## config.mk

```make
export PLATFORM = ihp-sg13g2
export DESIGN_NAME = ym3438_bus_master
export DESIGN_NICKNAME = d
export VERILOG_FILES = /design/src/rtl/ym3438_bus_master.sv
export SDC_FILE = /design/constraint.sdc
export NUM_CORES = 1
export LEC_CHECK = 0
export BUFFER_PORTS_ARGS = -buffer_cell sg13g2_buf_2
export CORE_MARGIN = 24
export CORE_UTILIZATION = 50
export DETAILED_ROUTE_END_ITERATION = 10
export PLACE_DENSITY = 0.82
export SYNTH_ARGS = -nofsm -noshare
export SYNTH_HDL_FRONTEND = slang
export SYNTH_SLANG_ARGS = --single-unit
```

## constraint.sdc

```tcl
create_clock -name MCLK -period 3 [get_ports MCLK]
set_clock_uncertainty 0.05 [all_clocks]
set_input_delay 0.9 -clock MCLK [delete_from_list [all_inputs] [get_ports MCLK]]
set_output_delay 0.9 -clock MCLK [all_outputs]
set_load 0.005 [all_outputs]
```

## src/rtl/ym3438_bus_master.sv

```systemverilog
// ym3438_bus_master
//   Turns one host register write (port, address, data) into the YM3438
//   two-phase bus cycle: an address write, an idle gap, a data write, then a
//   post-write wait. The wait is either fixed or a busy-flag poll.
//
// Build option:
//   YM3438_BUSY_POLL_EN - when defined, the post-write wait polls the busy
//   flag (bus_data_i[7]) through status reads, bounded by BUSY_WAIT cycles.
//   When undefined, the wait is a fixed BUSY_WAIT cycles and the read path
//   is inactive.
//
// Ports:
//   MCLK, IC                     clock, async active-low reset
//   req_valid/req_ready          host request handshake
//   req_port/req_addr/req_data   request fields, captured on acceptance
//   done                         one-cycle completion pulse
//   timeout                      sticky busy-poll expiry flag
//   bus_addr                     chip address pins {port, phase}
//   bus_data_o/bus_data_oe       chip write data and its drive enable
//   bus_data_i                   chip status read data
//   bus_cs_n/bus_wr_n/bus_rd_n   chip strobes, active-low
//
// state    | meaning
// ---------+--------------------------------------------------
// IDLE     | ready for a request
// A_SETUP  | address on bus, CS low, WR high
// A_STROBE | WR low for WR_PULSE cycles (address phase)
// A_HOLD   | WR high, address still held
// GAP      | CS high for ADDR_GAP cycles
// D_SETUP  | data on bus, CS low, WR high
// D_STROBE | WR low for WR_PULSE cycles (data phase)
// D_HOLD   | WR high, data still held
// BUSY     | post-write wait (fixed length, or one cycle before polling)
// P_READ   | status read, RD low for RD_PULSE cycles (poll build)
// P_REL    | strobes released between status reads (poll build)

module ym3438_bus_master #(
  parameter int WR_PULSE  = 2,
  parameter int ADDR_GAP  = 4,
  parameter int BUSY_WAIT = 32,
  parameter int RD_PULSE  = 2
) (
  input  logic       MCLK,
  input  logic       IC,
  input  logic       req_valid,
  output logic       req_ready,
  input  logic       req_port,
  input  logic [7:0] req_addr,
  input  logic [7:0] req_data,
  output logic       done,
  output logic       timeout,
  output logic [1:0] bus_addr,
  output logic [7:0] bus_data_o,
  output logic       bus_data_oe,
  input  logic [7:0] bus_data_i,
  output logic       bus_cs_n,
  output logic       bus_wr_n,
  output logic       bus_rd_n
);

  localparam logic [3:0] IDLE     = 4'd0;
  localparam logic [3:0] A_SETUP  = 4'd1;
  localparam logic [3:0] A_STROBE = 4'd2;
  localparam logic [3:0] A_HOLD   = 4'd3;
  localparam logic [3:0] GAP      = 4'd4;
  localparam logic [3:0] D_SETUP  = 4'd5;
  localparam logic [3:0] D_STROBE = 4'd6;
  localparam logic [3:0] D_HOLD   = 4'd7;
  localparam logic [3:0] BUSY     = 4'd8;
`ifdef YM3438_BUSY_POLL_EN
  localparam logic [3:0] P_READ   = 4'd9;
  localparam logic [3:0] P_REL    = 4'd10;
`endif

  localparam int TW = 16;
  localparam int CW = (BUSY_WAIT < 2) ? 1 : $clog2(BUSY_WAIT + 1);

  // Timer reload values: the phase timer is a down-counter that exits its
  // state on the cycle it reads zero, so a state lasting N cycles loads N-1.
  localparam logic [TW-1:0] WR_LD  = TW'((WR_PULSE < 1) ? 0 : WR_PULSE - 1);
  localparam logic [TW-1:0] GAP_LD = TW'((ADDR_GAP < 1) ? 0 : ADDR_GAP - 1);
  localparam logic [TW-1:0] RD_LD  = TW'((RD_PULSE < 1) ? 0 : RD_PULSE - 1);
  localparam logic [CW-1:0] BW     = CW'(BUSY_WAIT);

  logic [3:0]    state, state_d;
  logic [TW-1:0] tmr, tmr_d;
  logic [CW-1:0] busy_cnt, cnt_d, cnt_inc;
  logic          port_q;
  logic [7:0]    data_q;
  logic          fin;
  logic          accept;
  logic          wr_phase_d, strobe_d, rd_phase_d;

  assign req_ready = (state == IDLE);
  assign accept    = req_valid && req_ready;

  // Busy-wait counter saturates so a long poll can never wrap past the limit.
  assign cnt_inc = (busy_cnt == BW) ? busy_cnt : busy_cnt + 1'b1;

`ifdef YM3438_BUSY_POLL_EN
  logic tmo_set;
  logic unused_in;
  assign unused_in = ^bus_data_i[6:0];
`else
  logic unused_in;
  assign unused_in = ^{bus_data_i, RD_LD};
`endif

  always_comb begin
    state_d = state;
    tmr_d   = (tmr != '0) ? tmr - 1'b1 : tmr;
    cnt_d   = busy_cnt;
    fin     = 1'b0;
`ifdef YM3438_BUSY_POLL_EN
    tmo_set = 1'b0;
`endif
    case (state)
      IDLE: begin
        if (req_valid) begin
          state_d = A_SETUP;
          cnt_d   = '0;
        end
      end
      A_SETUP: begin
        state_d = A_STROBE;
        tmr_d   = WR_LD;
      end
      A_STROBE: if (tmr == '0) state_d = A_HOLD;
      A_HOLD: begin
        if (ADDR_GAP == 0) begin
          state_d = D_SETUP;
        end else begin
          state_d = GAP;
          tmr_d   = GAP_LD;
        end
      end
      GAP: if (tmr == '0) state_d = D_SETUP;
      D_SETUP: begin
        state_d = D_STROBE;
        tmr_d   = WR_LD;
      end
      D_STROBE: if (tmr == '0) state_d = D_HOLD;
      D_HOLD: begin
        cnt_d = '0;
        if (BUSY_WAIT == 0) begin
          state_d = IDLE;
          fin     = 1'b1;
        end else begin
          state_d = BUSY;
        end
      end
`ifdef YM3438_BUSY_POLL_EN
      BUSY: begin
        cnt_d   = cnt_inc;
        state_d = P_READ;
        tmr_d   = RD_LD;
      end
      P_READ: begin
        cnt_d = cnt_inc;
        if (tmr == '0) begin
          if (!bus_data_i[7]) begin
            state_d = IDLE;
            fin     = 1'b1;
          end else if (cnt_inc == BW) begin
            state_d = IDLE;
            fin     = 1'b1;
            tmo_set = 1'b1;
          end else begin
            state_d = P_REL;
          end
        end
      end
      P_REL: begin
        cnt_d = cnt_inc;
        if (cnt_inc == BW) begin
          state_d = IDLE;
          fin     = 1'b1;
          tmo_set = 1'b1;
        end else begin
          state_d = P_READ;
          tmr_d   = RD_LD;
        end
      end
`else
      BUSY: begin
        cnt_d = cnt_inc;
        if (cnt_inc == BW) begin
          state_d = IDLE;
          fin     = 1'b1;
        end
      end
`endif
      default: state_d = IDLE;
    endcase
  end

  // Strobes are registered from the next state so they change cleanly on the
  // clock edge and fall back to their idle level the instant IC goes low.
  assign wr_phase_d = (state_d == A_SETUP) || (state_d == A_STROBE) ||
                      (state_d == A_HOLD)  || (state_d == D_SETUP)  ||
                      (state_d == D_STROBE) || (state_d == D_HOLD);
  assign strobe_d   = (state_d == A_STROBE) || (state_d == D_STROBE);
`ifdef YM3438_BUSY_POLL_EN
  assign rd_phase_d = (state_d == P_READ);
`else
  assign rd_phase_d = 1'b0;
`endif

  always_ff @(posedge MCLK or negedge IC) begin
    if (!IC) begin
      state       <= IDLE;
      tmr         <= '0;
      busy_cnt    <= '0;
      port_q      <= 1'b0;
      data_q      <= 8'h00;
      done        <= 1'b0;
      bus_cs_n    <= 1'b1;
      bus_wr_n    <= 1'b1;
      bus_data_oe <= 1'b0;
      bus_addr    <= 2'b00;
      bus_data_o  <= 8'h00;
    end else begin
      state       <= state_d;
      tmr         <= tmr_d;
      busy_cnt    <= cnt_d;
      done        <= fin;
      bus_cs_n    <= ~(wr_phase_d | rd_phase_d);
      bus_wr_n    <= ~strobe_d;
      bus_data_oe <= wr_phase_d;
      // The address byte lives in bus_data_o from acceptance until D_SETUP,
      // so only port and data need their own capture registers.
      if (accept) begin
        port_q     <= req_port;
        data_q     <= req_data;
        bus_addr   <= {req_port, 1'b0};
        bus_data_o <= req_addr;
      end else if (state_d == D_SETUP) begin
        bus_addr   <= {port_q, 1'b1};
        bus_data_o <= data_q;
      end else if (rd_phase_d) begin
        bus_addr   <= 2'b00;
      end
    end
  end

`ifdef YM3438_BUSY_POLL_EN
  always_ff @(posedge MCLK or negedge IC) begin
    if (!IC) begin
      bus_rd_n <= 1'b1;
      timeout  <= 1'b0;
    end else begin
      bus_rd_n <= ~rd_phase_d;
      if (tmo_set) timeout <= 1'b1;
    end
  end
`else
  assign bus_rd_n = 1'b1;
  assign timeout  = 1'b0;
`endif

endmodule

```

==> flow_summary.toml, run 1 <==
[outcome]
status = "finished clean"

[cts]
clock_latency_ns = 0.23
cts_buffer_depth = 2
cts_setup_buffers = 0
cts_tree = "done"
clkSlewWorstSetupHoldPaths_ns = 0.05
cts.sinks = 49
htreeDepth = 3
cts_root_buffer = "buf_4"
postCtsHoldBufs = 0
ctsResizeCount = 0
cts_buffers = 9

[worst_setup_path]
crit_path_end_kind = "output port"
cp-start-kind = "register"
crit_type = "reg2out"
slowest_stage = "nor4_1"
critPathTopFamily = "simple AND/OR/NAND/NOR gates"
required_ns = 2.05
cp_max_fo = 6
crit_path_max_incr_delay_ns = 0.42
crit_arrival_ns = 1.07
r2r_slack_ns = 1.44
cp_cell_sequence = "nor4_1 > buf_2"
cp.buffers_inverters = 1

[die]
start_util_pct = 52.4
die_w_um = 143
die_y_um = 143
nWellTaps = 0
ioPinCount = 45
dieArea_um2 = 20300
fp-row-count = 24
coreArea_um2 = 8530

[sta]
tns_ns = 0
hold_viol = 0
worst_slew_pin_slew_ns = 0.455
slew_headroom_pct = 81.9
grt_setup_unrepaired = "false"
post-route-min-period_ns = 2.02
setup_viol = 0
final_max_slew_viol_count = 0
max_freq_mhz = 495
period_share_pct = 67.3
drv_fanout = 0

[power]
p_sw_w = 0.000510
pwr-share-comb_pct = 26.2
power.total_w = 0.00203
power_frac_seq_pct = 60.8
ir_drop_uv = 3110
swShare_pct = 25.1
clkPwrFrac_pct = 13.0
p_int_w = 0.00152
static-leakage-power_nw = 250
p_per_area_nw_per_um2 = 416

[route]
wl_per_cell_um = 24.8
first_iter_violations = 191
vias = 1952
drt-total-wl_um = 7730
antenna_left = 0
drc = 0
viasPerCell = 6.26
first_pass_iters = 4

[synthesis]
avgSynthCellArea_um2 = 17.3
synth.top_cell.area_share_pct = 53.7
synthXorXnorAreaFrac_pct = 0.974
synth_mux_area_share_pct = 2.03
ys.flop_type = "dfrbpq_1"
synth.distinct_cells = 37
synthesis.nets = 286
synth-compound-area-share_pct = 14.5
post-synth-top-area-cell = "dfrbpq_1"
yosys_warnings = 1
syn_area_um2 = 4470
synth-seq-cells = 49
synth_comb_area_leader = "simple AND/OR/NAND/NOR gates"
synthSimpleGateAreaFrac_pct = 21.0
ys_seq_area_share_pct = 53.7
postSynthCellCount = 258
synthTopCellsByArea = "dfrbpq_1, o21ai_1, nand2_1"

[global_route]
track_usage_pct = 5.39
grt_max_degree = 9
grt_pass1_vias = 2023
grt_pass1_wl_um = 12400
grt_antenna_before_repair = 0
grt_overflow_total = 0

[min_path]
hold_class = "reg2reg"

[placed_design]
port_buffers = 34
gp_congestion = 0.473
dp_hpwl_um = 5940
place_inst = 296

[finish]
drive_gt1_share_pct = 17.0
syn2layout_area_growth_pct = 9.22
fin_cells = 312
layout.nets = 335
n_antenna_cell = 0

[run]
drv_cap = 0
## sequential cells by signal (all words and copies together), names as in the netlist
name	count
tmr	16
bus_data_o	8
data_q	8
busy_cnt	6
state	4
bus_addr	2
bus_cs_n	1
bus_data_oe	1
bus_wr_n	1
done	1
port_q	1
## tightest hold or removal path: cells and delay by family, from the launching register on
| kind | cells | cell delay (ns) |
|---|---|---|
| flops | 1 | 0.20 |
| compound gates | 1 | 0.05 |
| simple gates | 1 | 0.03 |
## cells in the final DEF (no fill, tap or decap), types with 3 or more instances in the layout
master and instances:
and2_1 4, nand2b_1 5, nor2b_1 8, or2_1 6
nand2_1 22, mux2_1 5, inv_1 31, or4_1 4
a22oi_1 3, o21ai_1 22, buf_4 9, a221oi_1 10
a21o_1 11, buf_2 34, dfrbpq_1 49, nand3_1 4
nor2_1 20, buf_1 19, a21oi_1 13, nor3_1 10
## kinds of logic after synthesis
logic type | count (synthesis)
other | 2
xor gates and xnor gates | 3
DFF | 49
muxes | 5
buffers and inverters | 39
AOI/OAI and AO/OA | 60
and+or+nand+nor | 100
## through the flow
stage | instance area, um^2 | setup WS [ns] | hold WS, ns | utilization, %
3_3_place_gp | 4710 | 1.25 | 0.230 | 55.2
6_report | 4880 | 0.981 | 0.257 | 57.2
2_1_floorplan | 4470 | 1.48 | 0.215 | -
4_1_cts | 4880 | 0.986 | 0.256 | 57.2
5_1_grt | 4880 | 0.901 | 0.274 | 57.2
3_5_place_dp | 4710 | 1.23 | 0.241 | 55.2
## final timing paths
| check | startpoint | end | cells past startpoint |
|---|---|---|---|
| setup / recovery | state[1] | req_ready | 2 |
| hold / removal | bus_addr[0] | bus_addr[0] | 2 |
| setup reg to reg | tmr[9] | bus_data_o[4] | 4 |
| hold reg to reg | bus_addr[0] | bus_addr[0] | 2 |
| max in group asynchronous | IC | bus_data_o[6] | 3 |
| min in group asynchronous | IC | bus_wr_n | 1 |
## metal layers
layer	part of all wire [%]	up-vias	GRT usage [%]	routed length, um
Metal1	-	1022	-	-
Metal2	55	872	13.8	4230
Metal3	42	58	8.21	3230
Metal4	3.5	0	0.277	267
Metal5	0	-	0	0
## final cells by class
cell class	count	area, um^2
fill	468	3650
sequential	49	2400
multi-input combinational	168	1720
timing repair buffer	53	446
clock buffer	9	131
inverter	24	131
clock inverter	7	38.1
tie	2	14.5
## cells in the mapped netlist, types with 2 or more instances
library cell,count
nand3b_1,2
or2_1,6
or2_2,2
and2_1,4
nor2_1,20
dfrbpq_1,49
inv_1,24
nand2_1,22
xnor2_1,2
buf_1,5
nand2b_1,5
a22oi_1,3
a21oi_1,13
mux2_1,5
or3_1,2
nor4_2,2
or4_2,2
o21ai_1,22
nand3_1,4
buf_4,6
nor3_1,10
buf_8,3
a221oi_1,10
a21o_1,11
or4_1,4
nor4_1,2
nor2b_1,8
## power groups by stage
stage          logic (W)  clock network (W)  registers [W]
2_1_floorplan   0.000394                  0        0.00123
3_3_place_gp    0.000512                  0        0.00124
3_5_place_dp    0.000536                  0        0.00124
4_1_cts         0.000541           0.000271        0.00123
5_1_grt         0.000601           0.000299        0.00125
6_report        0.000532           0.000264        0.00123
No activity file was read; power rests on OpenSTA's default activity.
==> run 2: changes to the inputs <==
- PLACE_DENSITY: 0.82 -> 0.85
- clock period: 3 -> 1.63 ns (I/O delays scaled with it)
==> run 2 against run 1 <==
Net effect: flip-flop and latch count stayed put; cell count rose by 2.2%; largest cell class unchanged; register-to-register slack worse by 1.2 ns; critical path type unchanged.
==> flow_summary.toml, run 2 (same netlist as run 1, synthesis figures left out) <==
[route]
wl_per_cell_um = 24.3
viasPerCell = 5.99
drt-total-wl_um = 7770
first_pass_iters = 4
drc = 0
vias = 1911
antenna_left = 0
first_iter_violations = 131

[worst_setup_path]
required_ns = 1.09
crit_type = "reg2out"
crit_path_end_kind = "output port"
cp-start-kind = "register"
rr_endpoint = "tmr[2]"
slowest_stage = "nor4_1"
cp.buffers_inverters = 1
crit_path_max_incr_delay_ns = 0.34
cp_cell_sequence = "nor4_1 > buf_2"
reg2reg_from = "tmr[0]"
setup.worst_path.start = "state[0]"
crit_arrival_ns = 0.98
cp_max_fo = 6
r2r_cells = 6
critPathTopFamily = "simple AND/OR/NAND/NOR gates"
r2r_slack_ns = 0.21

[sta]
tns_ns = 0
setup_viol = 0
grt_setup_unrepaired = "false"
post-route-min-period_ns = 1.52
period_share_pct = 93.3
slew_headroom_pct = 85.1
hold_viol = 0
final_max_slew_viol_count = 0
max_freq_mhz = 658
drv_fanout = 0
worst_slew_pin_slew_ns = 0.373

[die]
ioPinCount = 45
nWellTaps = 0
die_y_um = 143
die_w_um = 143
coreArea_um2 = 8530
fp-row-count = 24
start_util_pct = 52.4
dieArea_um2 = 20300

[power]
ir_drop_uv = 9370
static-leakage-power_nw = 244
p_per_area_nw_per_um2 = 758

[global_route]
track_usage_pct = 5.48
grt_max_degree = 9
grt_overflow_total = 0
grt_antenna_before_repair = 0
grt_pass1_wl_um = 12400
grt_pass1_vias = 1992

[finish]
fin_cells = 319
largest-register = "tmr"
final_cell_mix = "dfrbpq_1, buf_2, inv_1, buf_1"
drive_gt1_share_pct = 17.2
final_common_cell = "dfrbpq_1"
fin_area_um2 = 4940
n_antenna_cell = 0
syn2layout_area_growth_pct = 10.4
largest_register_ffs = 16
fin_util_pct = 57.8
reg.largest.list = "tmr: 16 flops, bus_data_o: 8 flops, data_q: 8 flops"
layout.nets = 342

[min_path]
hold_end = "tmr[15]"
hold_path_depth = 2
hp-start = "tmr[15]"
hold_class = "reg2reg"

[placed_design]
place_area_um2 = 4770
dp_hpwl_um = 5970
gp_congestion = 0.487
port_buffers = 34
place_inst = 303

[cts]
htreeDepth = 3
cts_setup_buffers = 0
postCtsHoldBufs = 0
ctsResizeCount = 0
cts_buffer_depth = 2
clock_latency_ns = 0.23
cts_root_buffer = "buf_4"
cts.sinks = 49
clkSlewWorstSetupHoldPaths_ns = 0.05
cts_tree = "done"
cts_buffers = 9

[run]
drv_cap = 0

[outcome]
status = "finished clean"
[run 2: per-layer routing]
metal,vias up,global-route usage (%),routed length [um]
Metal3,44,8.22,3250
Metal2,826,14.0,4180
Metal1,1041,-,-
Metal5,-,0,0
Metal4,0,0.439,329
[run 2: worst max path at each step]
stage,endpoint,slack (ns),cells after the start
global placement,tmr[2],0.25,6
global route,req_ready,0.04,2
finish,req_ready,0.11,2
detailed placement,tmr[2],0.22,6
floorplan,bus_data_o[0],0.39,6
CTS,req_ready,0.1,2
[run 2: stage by stage]
stage	hold slack (ns)	total power, W	worst slack [ns]
after floorplan	0.215	0.00299	0.388
after detailed placement	0.232	0.00329	0.216
final	0.243	0.00374	0.110
after global routing	0.262	0.00396	0.0399
after CTS	0.247	0.00377	0.0991
after global placement	0.229	0.00324	0.251
[run 2: layout make-up]
type                    count  area (um^2)
fillers                   479         3600
multi-input cells         168         1720
clock buffers               9          131
inverters                  24          131
tie cells                   2         14.5
clock inverters             7         38.1
repair buffers             60          501
flip-flops and latches     49         2400
[run 2: tightest hold or removal path, stage by stage, from the launching register on]
cell and delay [ns]:
dfrbpq_1 0.18, inv_1 0.04, nor3_1 0.04
[run 2: report_power, final]
group / switching, W / internal [W]
sequential: 0.000126 / 0.00214
combinational: 0.000539 / 0.000451
clock: 0.000266 / 0.000216
total: 0.000931 / 0.00281
